===== src/rtl/csr_counter_unit.sv =====
// Machine/supervisor performance-counter CSR block: mcycle, minstret, hpm counters, event selectors,
// inhibit and counter-enable registers, user aliases. Optional HPM_OVF_EN: sticky OF bits and ovf_int.
module csr_counter_unit #(
   parameter int unsigned XLEN       = 64,
   parameter int unsigned CNT_W      = 64,
   parameter int unsigned NUM_HPM    = 4,
   parameter int unsigned NUM_EVENTS = 8
) (
   input  logic                  clk,
   input  logic                  rst,
   input  logic                  csr_we_wb,
   input  logic [11:0]           csr_addr_wb,
   input  logic [XLEN-1:0]       csr_val_wb,
   input  logic [11:0]           csr_addr_id,
   input  logic [1:0]            priv,
   output logic [XLEN-1:0]       csr_val_id,
   output logic                  csr_hit_id,
   output logic                  csr_illegal_id,
   input  logic                  retire_wb,
   input  logic [NUM_EVENTS-1:0] event_in,
   output logic                  ovf_int,
   output logic [XLEN-1:0]       cosim_mcycle,
   output logic [XLEN-1:0]       cosim_minstret
);
   localparam int unsigned     NCNT     = 3 + NUM_HPM;
   localparam int unsigned     HPM_N    = (NUM_HPM > 0) ? NUM_HPM : 1;
   localparam logic [NCNT-1:0] INH_MASK = ~(NCNT'(2));

   logic [CNT_W-1:0]      cnt_q [NCNT];
   logic [CNT_W-1:0]      cnt_d [NCNT];
   logic [NUM_EVENTS-1:0] evt_q [HPM_N];
   logic [NUM_EVENTS-1:0] evt_d [HPM_N];
   logic [HPM_N-1:0]      of_q, of_d;
   logic [NCNT-1:0]       inh_q, inh_d, mcen_q, mcen_d, scen_q, scen_d;
   logic [NCNT-1:0]       inc, wr_cnt;
   logic [HPM_N-1:0]      wr_evt;
   logic                  wr_cblk, wr_eblk;
   logic [4:0]            wr_idx;

   assign wr_idx  = csr_addr_wb[4:0];
   assign wr_cblk = csr_we_wb && (csr_addr_wb[11:5] == 7'h58);
   assign wr_eblk = csr_we_wb && (csr_addr_wb[11:5] == 7'h19);

   // index 1 (time) is never incremented or written
   always_comb begin
      inc       = '0;
      wr_cnt    = '0;
      wr_evt    = '0;
      inc[0]    = ~inh_q[0];
      inc[2]    = retire_wb & ~inh_q[2];
      wr_cnt[0] = wr_cblk && (wr_idx == 5'd0);
      wr_cnt[2] = wr_cblk && (wr_idx == 5'd2);
      for (int unsigned k = 0; k < NUM_HPM; k++) begin
         inc[3+k]    = (|(event_in & evt_q[k])) & ~inh_q[3+k];
         wr_cnt[3+k] = wr_cblk && (wr_idx == 5'(3 + k));
         wr_evt[k]   = wr_eblk && (wr_idx == 5'(3 + k));
      end
   end

   always_comb begin
      cnt_d = cnt_q;
      evt_d = evt_q;
      of_d  = of_q;
      for (int unsigned k = 0; k < NCNT; k++) begin
         if (wr_cnt[k])   cnt_d[k] = csr_val_wb[CNT_W-1:0];
         else if (inc[k]) cnt_d[k] = cnt_q[k] + CNT_W'(1);
      end
      for (int unsigned k = 0; k < NUM_HPM; k++) begin
         if (wr_evt[k]) evt_d[k] = csr_val_wb[NUM_EVENTS-1:0];
`ifdef HPM_OVF_EN
         // a write to mhpmevent overrides a same-cycle wrap
         if (wr_evt[k])
            of_d[k] = csr_val_wb[XLEN-1];
         else if (inc[3+k] && !wr_cnt[3+k] && (&cnt_q[3+k]))
            of_d[k] = 1'b1;
`endif
      end
      inh_d  = (csr_we_wb && csr_addr_wb == 12'h320) ? (csr_val_wb[NCNT-1:0] & INH_MASK) : inh_q;
      mcen_d = (csr_we_wb && csr_addr_wb == 12'h306) ? csr_val_wb[NCNT-1:0] : mcen_q;
      scen_d = (csr_we_wb && csr_addr_wb == 12'h106) ? csr_val_wb[NCNT-1:0] : scen_q;
   end

   always_ff @(posedge clk) begin
      if (rst) begin
         cnt_q  <= '{default: '0};
         evt_q  <= '{default: '0};
         of_q   <= '0;
         inh_q  <= '0;
         mcen_q <= '0;
         scen_q <= '0;
      end else begin
         cnt_q  <= cnt_d;
         evt_q  <= evt_d;
         of_q   <= of_d;
         inh_q  <= inh_d;
         mcen_q <= mcen_d;
         scen_q <= scen_d;
      end
   end

`ifdef HPM_OVF_EN
   logic ovf_q;
   always_ff @(posedge clk) begin
      if (rst) ovf_q <= 1'b0;
      else     ovf_q <= |of_q;
   end
   assign ovf_int = ovf_q;
`else
   assign ovf_int = 1'b0;
`endif

   assign cosim_mcycle   = XLEN'(cnt_q[0]);
   assign cosim_minstret = XLEN'(cnt_q[2]);

   logic [4:0]      rd_idx;
   logic [31:0]     mcen_x, scen_x;
   logic            hit, legal;
   logic [XLEN-1:0] rval;

   assign rd_idx = csr_addr_id[4:0];
   assign mcen_x = 32'(mcen_q);
   assign scen_x = 32'(scen_q);

   always_comb begin
      hit   = 1'b0;
      legal = 1'b0;
      rval  = '0;
      if (csr_addr_id[11:5] == 7'h58 && rd_idx != 5'd1) begin
         hit   = 1'b1;
         legal = (priv == 2'd3);
         for (int unsigned k = 0; k < NCNT; k++)
            if (rd_idx == 5'(k)) rval = XLEN'(cnt_q[k]);
      end else if (csr_addr_id[11:5] == 7'h60 && rd_idx != 5'd1) begin
         hit = 1'b1;
         case (priv)
            2'd3:    legal = 1'b1;
            2'd0:    legal = mcen_x[rd_idx] & scen_x[rd_idx];
            default: legal = mcen_x[rd_idx];
         endcase
         for (int unsigned k = 0; k < NCNT; k++)
            if (rd_idx == 5'(k)) rval = XLEN'(cnt_q[k]);
      end else if (csr_addr_id[11:5] == 7'h19 && rd_idx >= 5'd3) begin
         hit   = 1'b1;
         legal = (priv == 2'd3);
         for (int unsigned k = 0; k < NUM_HPM; k++)
            if (rd_idx == 5'(3 + k)) begin
               rval         = XLEN'(evt_q[k]);
               rval[XLEN-1] = of_q[k];
            end
      end else if (csr_addr_id == 12'h320) begin
         hit   = 1'b1;
         legal = (priv == 2'd3);
         rval  = XLEN'(inh_q);
      end else if (csr_addr_id == 12'h306) begin
         hit   = 1'b1;
         legal = (priv == 2'd3);
         rval  = XLEN'(mcen_q);
      end else if (csr_addr_id == 12'h106) begin
         hit   = 1'b1;
         legal = (priv != 2'd0);
         rval  = XLEN'(scen_q);
      end
   end

   assign csr_hit_id     = hit;
   assign csr_illegal_id = hit & ~legal;
   assign csr_val_id     = (hit && legal) ? rval : '0;

endmodule

===== config.mk =====
export PLATFORM = ihp-sg13g2
export DESIGN_NAME = csr_counter_unit
export DESIGN_NICKNAME = d
export VERILOG_FILES = /design/src/rtl/csr_counter_unit.sv
export SDC_FILE = /design/constraint.sdc
export NUM_CORES = 2
export LEC_CHECK = 0
export BUFFER_PORTS_ARGS = -buffer_cell sg13g2_buf_1
export CORE_MARGIN = 20
export CORE_UTILIZATION = 65
export DETAILED_ROUTE_END_ITERATION = 8
export PLACE_DENSITY_LB_ADDON = 0.05
export REMOVE_ABC_BUFFERS = 1
export SETUP_SLACK_MARGIN = 0.4
export SYNTH_ARGS = -nofsm -noshare
export SYNTH_HDL_FRONTEND = slang
export SYNTH_SLANG_ARGS = --single-unit

===== constraint.sdc =====
create_clock -name clk -period 5.2 [get_ports clk]
set_input_delay 1.04 -clock clk [delete_from_list [all_inputs] [get_ports clk]]
set_output_delay 1.04 -clock clk [all_outputs]
set_load 0.02 [all_outputs]

===== ihp-sg13g2_excerpts/config.mk =====
# Excerpt of ihp-sg13g2/config.mk
# A value set with ?= is a default, which the design's own settings replace.
export DONT_USE_CELLS += \
sg13g2_lgcp_1 \
sg13g2_sighold \
sg13g2_slgcp_1 \
sg13g2_dfrbp_2
export CORE_MARGIN ?= 17.5
export PLACE_DENSITY ?= 0.65
export MIN_ROUTING_LAYER    ?= Metal2
export MAX_ROUTING_LAYER    ?= Metal5

===== ihp-sg13g2_excerpts/tech.lef =====
# Excerpt of ihp-sg13g2/lef/sg13g2_tech.lef
LAYER Metal2
  TYPE ROUTING ;
  DIRECTION VERTICAL ;
  PITCH 0.48 ;
  WIDTH 0.20 ;
END Metal2
LAYER Metal3
  TYPE ROUTING ;
  DIRECTION HORIZONTAL ;
  PITCH 0.42 ;
  WIDTH 0.20 ;
END Metal3
LAYER Metal4
  TYPE ROUTING ;
  DIRECTION VERTICAL ;
  PITCH 0.48 ;
  WIDTH 0.20 ;
END Metal4
LAYER Metal5
  TYPE ROUTING ;
  DIRECTION HORIZONTAL ;
  PITCH 0.42 ;
  WIDTH 0.20 ;
END Metal5
# Excerpt of ihp-sg13g2/lef/sg13g2_stdcell.lef
SITE CoreSite
  CLASS CORE ;
  SIZE 0.48 BY 3.78 ;
END CoreSite

===== ihp-sg13g2_excerpts/setRC.tcl =====
# Excerpt of ihp-sg13g2/setRC.tcl
# Resistance in kohm and capacitance in pF, per um of wire. Final timing uses extracted values instead.
set_layer_rc -layer Metal2 -resistance 2.53519E-03 -capacitance 1.69121E-04
set_layer_rc -layer Metal3 -resistance 1.54329E-03 -capacitance 1.82832E-04
set_layer_rc -layer Metal4 -resistance 6.31424E-04 -capacitance 1.66454E-04
set_layer_rc -layer Metal5 -resistance 6.84051E-04 -capacitance 8.57431E-05
set_wire_rc -signal -resistance 2.07259E-03 -capacitance 1.73072E-04
set_wire_rc -clock -resistance 2.48603E-03 -capacitance 1.44812E-04

===== ihp-sg13g2_excerpts/cells.lib =====
/* Parts of the Liberty data used for synthesis and timing (excerpt, values as in the source).
   Cells: for some kinds of gate, the type with the most total area after synthesis. It also covers
   part of the worst setup path after synthesis. Some of that path's arcs have their delay table, in
   full. Other cells, attributes and tables are omitted. */
/* ihp-sg13g2/lib/sg13g2_stdcell_typ_1p20V_25C.lib */
library (sg13g2_stdcell_typ_1p20V_25C) {
  delay_model : table_lookup;
  capacitive_load_unit (1,pf);
  leakage_power_unit : "1pW";
  time_unit : "1ns";
  voltage_unit : "1V";
  input_threshold_pct_fall : 50;
  input_threshold_pct_rise : 50;
  nom_temperature : 25;
  nom_voltage : 1.2;
  output_threshold_pct_fall : 50;
  output_threshold_pct_rise : 50;
  slew_lower_threshold_pct_fall : 20;
  slew_lower_threshold_pct_rise : 20;
  slew_upper_threshold_pct_fall : 80;
  slew_upper_threshold_pct_rise : 80;
  operating_conditions (sg13g2_stdcell_typ_1p20V_25C) {
    process : 1;
    temperature : 25;
    voltage : 1.2;
  }
  lu_table_template (TIMING_DELAY_7x7ds1) {
    variable_1 : input_net_transition;
    variable_2 : total_output_net_capacitance;
  }
  cell (sg13g2_a21oi_1) {
    area : 9.072;
    cell_leakage_power : 114.477;
    pin (Y) {
      direction : "output";
      function : "!((A1*A2)+B1)";
      max_capacitance : 0.3;
    }
    pin (A1) {
      direction : "input";
      capacitance : 0.00301392;
    }
    pin (A2) {
      direction : "input";
      capacitance : 0.00304949;
    }
    pin (B1) {
      direction : "input";
      capacitance : 0.00287829;
    }
  }
  cell (sg13g2_and3_1) {
    area : 12.7008;
    pin (X) {
      direction : "output";
      function : "(A*B*C)";
      max_capacitance : 0.3;
      timing () {
        related_pin : "B";
        timing_sense : positive_unate;
        timing_type : combinational;
        cell_rise (TIMING_DELAY_7x7ds1) {
          index_1 ("0.0186, 0.0966, 0.174, 0.3294, 0.6408, 1.263, 2.5074");
          index_2 ("0.001, 0.0234, 0.039, 0.0648, 0.108, 0.18, 0.3");
          values ( \
            "0.0991048, 0.174572, 0.218677, 0.290269, 0.409874, 0.608918, 0.940411", \
            "0.129781, 0.205969, 0.250111, 0.321909, 0.441341, 0.640349, 0.971786", \
            "0.152556, 0.230409, 0.27465, 0.346648, 0.466386, 0.665333, 0.997062", \
            "0.186527, 0.267492, 0.311633, 0.383739, 0.503387, 0.701837, 1.03332", \
            "0.234867, 0.322889, 0.367178, 0.438386, 0.558913, 0.758174, 1.09012", \
            "0.300565, 0.402416, 0.448567, 0.520572, 0.640538, 0.838875, 1.17102", \
            "0.391261, 0.51569, 0.567002, 0.641074, 0.761564, 0.960369, 1.2917" \
          );
        }
      }
    }
    pin (A) {
      direction : "input";
      capacitance : 0.00253572;
    }
    pin (B) {
      direction : "input";
      capacitance : 0.00251441;
    }
    pin (C) {
      direction : "input";
      capacitance : 0.00252248;
    }
  }
  cell (sg13g2_buf_1) {
    area : 7.2576;
    cell_leakage_power : 110.317;
    pin (X) {
      direction : "output";
      function : "A";
      max_capacitance : 0.3;
    }
    pin (A) {
      direction : "input";
      capacitance : 0.00226339;
    }
  }
  cell (sg13g2_dfrbpq_1) {
    area : 48.9888;
    cell_leakage_power : 510.516;
    pin (Q) {
      direction : "output";
      function : "IQ";
      max_capacitance : 0.3;
    }
    pin (CLK) {
      direction : "input";
      capacitance : 0.00276968;
    }
    pin (D) {
      direction : "input";
      capacitance : 0.00141962;
    }
    pin (RESET_B) {
      direction : "input";
      capacitance : 0.00508666;
    }
    ff (IQ,IQN) {
      clear : "RESET_B'";
      clocked_on : "CLK";
      next_state : "D";
    }
  }
  cell (sg13g2_nor3_1) {
    area : 9.072;
    pin (Y) {
      direction : "output";
      function : "!(A+B+C)";
      max_capacitance : 0.3;
      timing () {
        related_pin : "A";
        timing_sense : negative_unate;
        timing_type : combinational;
        cell_rise (TIMING_DELAY_7x7ds1) {
          index_1 ("0.0186, 0.0966, 0.174, 0.3294, 0.6408, 1.263, 2.5074");
          index_2 ("0.001, 0.0234, 0.039, 0.0648, 0.108, 0.18, 0.3");
          values ( \
            "0.0767666, 0.275602, 0.412142, 0.637529, 1.01487, 1.64369, 2.69153", \
            "0.10234, 0.302984, 0.439952, 0.666129, 1.04405, 1.67329, 2.72087", \
            "0.117871, 0.324683, 0.461865, 0.68812, 1.06613, 1.6956, 2.74491", \
            "0.138629, 0.36402, 0.503558, 0.730314, 1.10864, 1.73853, 2.78774", \
            "0.162883, 0.429912, 0.579687, 0.813857, 1.19485, 1.82446, 2.87327", \
            "0.189889, 0.530382, 0.701577, 0.958264, 1.3575, 1.99605, 3.04455", \
            "0.23146, 0.67351, 0.885641, 1.18532, 1.63072, 2.31122, 3.38852" \
          );
        }
      }
    }
    pin (A) {
      direction : "input";
      capacitance : 0.00301098;
    }
    pin (B) {
      direction : "input";
      capacitance : 0.00302226;
    }
    pin (C) {
      direction : "input";
      capacitance : 0.00289876;
    }
  }
  cell (sg13g2_o21ai_1) {
    area : 9.072;
    cell_leakage_power : 126.64;
    pin (Y) {
      direction : "output";
      function : "!((A1+A2)*B1)";
      max_capacitance : 0.3;
    }
    pin (A1) {
      direction : "input";
      capacitance : 0.00337155;
    }
    pin (A2) {
      direction : "input";
      capacitance : 0.0033406;
    }
    pin (B1) {
      direction : "input";
      capacitance : 0.00320963;
    }
  }
  cell (sg13g2_xnor2_1) {
    area : 14.5152;
    cell_leakage_power : 194.767;
    pin (Y) {
      direction : "output";
      function : "!(A^B)";
      max_capacitance : 0.3;
    }
    pin (A) {
      direction : "input";
      capacitance : 0.00562179;
    }
    pin (B) {
      direction : "input";
      capacitance : 0.00508831;
    }
  }
}

* The excerpt's cells in the synthesized netlist *
instances and area
  cell type                      count  area (µm²)
  dfrbpq_1                       436    21359.1
  buf_1                          587    4260.2
  o21ai_1                        315    2857.7
  xnor2_1                        194    2815.9
  a21oi_1                        310    2812.3
  nor3_1                         206    1868.8
  and3_1                         52     660.4
  types not in the excerpt (28)  2013   20568.9
  total                          4113   57203.4

* Slew, load and delay along the worst setup path after synthesis *
Ideal clock, no wire load.

start of the path
  path type = input to output
  arrival at the input port = 1.0400 ns

arcs
  cell type  pins      transitions   input slew (ns)  fanout  output load (pF)  cell delay (ns)  output arrival (ns)
  buf_4      A -> X    rise -> rise  0.0000           10      0.0425            0.0947           1.1347
  nor2b_1    B_N -> Y  rise -> rise  0.0580           3       0.0083            0.1316           1.2663
  and3_1     C -> X    rise -> rise  0.0879           1       0.0027            0.1344           1.4007
  buf_2      A -> X    rise -> rise  0.0335           8       0.0202            0.0927           1.4934
  and3_1     B -> X    rise -> rise  0.0527           2       0.0055            0.1278           1.6212
  a221oi_1   B1 -> Y   rise -> fall  0.0420           2       0.0048            0.0717           1.6929
  nor2b_1    B_N -> Y  fall -> fall  0.0846           2       0.0061            0.0998           1.7926
  buf_4      A -> X    fall -> fall  0.0346           10      0.0325            0.0920           1.8846
  buf_4      A -> X    fall -> fall  0.0397           10      0.0305            0.0931           1.9778
  nor3_1     A -> Y    fall -> rise  0.0384           1       0.0200            0.2523           2.2301

end of the path
  arrival = 2.2301 ns
  data required time = 4.1600 ns
  setup slack = 1.9299 ns

==> results.txt <==
----------------------------------------------------
[Global route]
  Overall overflow remaining after global route ... 0
  First-pass GRT wire length ... 218 mm
  Gr usage total ... 16.5%
  Number of antenna violations at the first check in global routing ... 0
  Pin count of the biggest net entering global routing ... 9
  Vias in the first global route ... 28900

[Timing]
  Max_slew headroom ... 55.1%
  Max Slew Vio Count ... 0
  Unrepaired setup endpoints after global routing ... no
  Setup-violating endpoint count in the final report ... 0
  Worst clock skew ... 0.00996 ns
  Maximum frequency from static timing analysis ... ~230 MHz
  Transition time at the pin with the least slew margin ... approximately 1.1 ns
  Final Hold Violating Endpoints ... 0
  Share of the clock period used by the worst path after layout ... around 83%
  Pins over their fanout limit ... 0
  Final critical path time including I/O delays and setup ... 4.30 ns
  Worst Setup Slack, final ... 0.897 ns

[CTS]
  Clock Tree Buf Depth ... 3
  Number of cells upsized or downsized after cts ... 0
  Clock root buffer ... sg13g2_buf_16
  Number of clock buffers inserted by TritonCTS ... 64
  H-Tree Level Count ... 3
  Clock latency of the later-clocked register in the worst-skew pair ... 0.30 ns
  Clock slew at the register clock pins of the worst setup and hold paths ... 0.03 ns
  Number of buffers added to fix hold violations after cts ... 0
  Post-CTS repair timing setup buffer count ... 0
  # clock sinks ... around 440
  Clock tree from TritonCTS ... done

[Setup path]
  Crit path max fanout ... 8
  Worst reg2reg path endpoint ... cosim_minstret[43]
  Type of the worst setup path ... input port to primary output
  Critical path destination ... csr_val_id[26]
  Depth of the most critical reg-to-reg path ... 7
  Startpoint type of the worst setup path ... input port
  Critical path required time ... 4.16 ns
  Endpoint class of the critical path ... primary output
  Crit path from ... csr_addr_id[1]
  Worst EP arrival ... 3.26 ns
  Reg2Reg Setup Slack ... 2.50 ns
  Startpoint of the most critical register-to-register path ... cosim_minstret[0]

[Yosys]
  Syn_area_per_cell ... 13.9 µm²
  Fraction of the yosys area taken by sequential cells ... around 37%
  Ys Warns ... 1
  Post-synthesis instance area ... 57200 µm²
  Portion of synthesized cell area occupied by the leading cell type ... 37.3%
  Most frequently used cell type in the post-synthesis netlist ... sg13g2_buf_1
  Cell type contributing the most total cell area after synthesis ... sg13g2_dfrbpq_1
  Main synth FF type ... sg13g2_dfrbpq_1
  Count of distinct cell types in the synthesized netlist ... 35
  Synthesized netlist cell count ... 4113
  Synth Register Bits ... 436
  Leading post-synthesis cells by instance count ... 587 x sg13g2_buf_1, 436 x sg13g2_dfrbpq_1, 315 x sg13g2_o21ai_1
  Top area cells in the synthesized netlist ... sg13g2_dfrbpq_1 37%, sg13g2_buf_1 7.4%, sg13g2_o21ai_1 5.0%, sg13g2_xnor2_1 4.9%, sg13g2_a21oi_1 4.9%

[Power]
  Power Density ... 125 nW/µm²
  P_leak ... around 1800 nW
  Internal power summed over all cells ... roughly 6.4 mW
  Switch Pwr ... 1.26 mW
  Part of the power in registers ... between 50% and 60%
  Switching part of the total ... 16.4%
  IR Drop Worst-Case VDD ... between 5 and 6 mV
  Combinational fraction of design power ... 3.4%
  Clock network power share ... 37.2%

[Placed design]
  Placed instance count ... around 4400
  GPL Wtd Cong ... 0.562
  Half-perimeter wire length of the detailed placement result ... 118 mm
  Post-place setup slack ... approximately 0.99 ns
  Instance area at placement ... 58500 µm²
  Number of buffers added on ports ... 295

[Cells and area]
  Post-layout nets ... approximately 4600
  Count of filler cells inserted in the layout ... 4291
  Multi-input combinational cell area ... 28400 µm²
  Signed area change from the synthesized netlist to the final layout ... 7.39%
  Post-Layout Inst Area ... ~61000 µm²
  Sequential Area ... 21400 µm²
  Ant diodes ... 0
  Non-filler instance count after layout ... 4463
  Share of layout cells above drive strength 1 ... under 10%

[Routing]
  Total via count after detailed routing ... 30600
  Number of optimization iterations in the first detailed-route pass ... 6
  DRC viols ... 0
  Post-detailed-route via-to-cell ratio ... 6.85
  Average detailed-routed wire length per instance ... approximately 33 µm
  Drt initial violations ... 2774
  Wire length reported by the detailed router ... 148 mm
  ANT nets after route ... 0

[Die]
  Num rows ... slightly below 80
  DIE AREA ... 113000 µm²
  Well tap count ... 0
  Die Span X ... 337 µm
  IO Count ... 297
  Die extent in y ... 337 µm
  Initial Util ... 66.4%
  Area of the core ... 86200 µm²

[Outcome]
  Outcome ... completed

[Min path]
  Type of the most critical hold path ... flip-flop to flip-flop

[Run]
  Maximum capacitance violations ... 0

----------------------------------------------------
## state kept, by name, indices dropped and copies added, names as in the netlist
name            count
cosim_mcycle       64
cnt_q             256
scen_q              7
inh_q               6
evt_q              32
mcen_q              7
cosim_minstret     64
## placed cells by master (no fill, tap or decap), types with 8 or more instances in the layout
master           instances
sg13g2_buf_1           668
sg13g2_inv_1           108
sg13g2_nor2_1          165
sg13g2_nor3_1          206
sg13g2_a221oi_1         68
sg13g2_xnor2_1         194
sg13g2_nor2b_1          23
sg13g2_a21o_1           13
sg13g2_nor4_1          128
sg13g2_xor2_1           94
sg13g2_nor4_2           14
sg13g2_mux2_1           57
sg13g2_or2_1            21
sg13g2_dfrbpq_1        436
sg13g2_nand2b_1         13
sg13g2_buf_16           65
sg13g2_and3_1           52
sg13g2_tiehi           436
sg13g2_a21oi_1         310
sg13g2_buf_2            12
sg13g2_nand2_1         304
sg13g2_or3_1            17
sg13g2_and4_1           46
sg13g2_nand4_1         153
sg13g2_nand3b_1         29
sg13g2_nand3_1         211
sg13g2_or4_1            37
sg13g2_o21ai_1         315
sg13g2_and2_1           83
sg13g2_nor3_2            8
sg13g2_a22oi_1         170
## routing by layer
layer	share of wire (%)	vias up	routed length, µm	global-route usage [%]
Metal1	-	14700	-	-
Metal2	46	14300	68200	39.0
Metal3	47	1473	68800	27.5
Metal4	6.9	36	10200	0.750
Metal5	0.24	-	348	0.0544
## stage by stage
step	setup TNS, ns	power (mW)	hold WS, ns	util (%)
after floorplan	-10.01	4.80	0.276	-
after global routing	0	7.83	0.336	71.3
final	0	7.70	0.319	71.3
after CTS	0	7.67	0.312	71.3
after detailed placement	0	4.86	0.305	67.8
after global placement	0	4.85	0.304	67.8
## cell type report
class                   instances  share of cell area (%)
clock buffers                  65                    4.80
clock inverters                 1                  0.0177
flip-flops and latches        436                    34.8
tie cells                     437                    5.16
inverters                     108                   0.957
multi-input cells            2734                    46.2
repair buffers                682                    8.12
## power by group through the flow
stage	sequential (mW)	combinational [mW]	clock, mW
floorplan	4.61	0.194	0
global placement	4.61	0.244	0
detailed placement	4.61	0.247	0
CTS	4.57	0.248	2.85
global route	4.57	0.286	2.97
finish	4.57	0.259	2.87
## how the worst min path moves through the flow
stage | startpoint | to | slack [ns] | cells after the start
finish | scen_q[1] | scen_q[1] | 0.32 | 2
global route | scen_q[1] | scen_q[1] | 0.34 | 2
floorplan | scen_q[1] | scen_q[1] | 0.28 | 2
detailed placement | scen_q[1] | scen_q[1] | 0.30 | 2
CTS | scen_q[1] | scen_q[1] | 0.31 | 2
global placement | scen_q[1] | scen_q[1] | 0.30 | 2
## kinds of logic (layout without fill, tap and decap cells)
kind of cell	count (synthesis)	in the layout	synth area share, %
buf+inv	941	856	13.0
xor+xnor	288	288	7.31
other cells	2	437	0.0254
compound gates	876	876	15.2
mux	59	59	1.94
simple gates	1511	1511	25.2
flops	436	436	37.3
## worst max-delay path: stages
cell             delay [ns]
sg13g2_buf_1           0.11
sg13g2_buf_1           0.19
sg13g2_mux2_1          0.20
sg13g2_a221oi_1        0.13
sg13g2_nor3_1          0.07
sg13g2_a221oi_1        0.19
sg13g2_nor2b_1         0.38
sg13g2_buf_1           0.29
sg13g2_buf_1           0.20
sg13g2_buf_1           0.23
sg13g2_nor3_1          0.10
sg13g2_buf_1           0.13
Power figures use the tool's default switching activity.
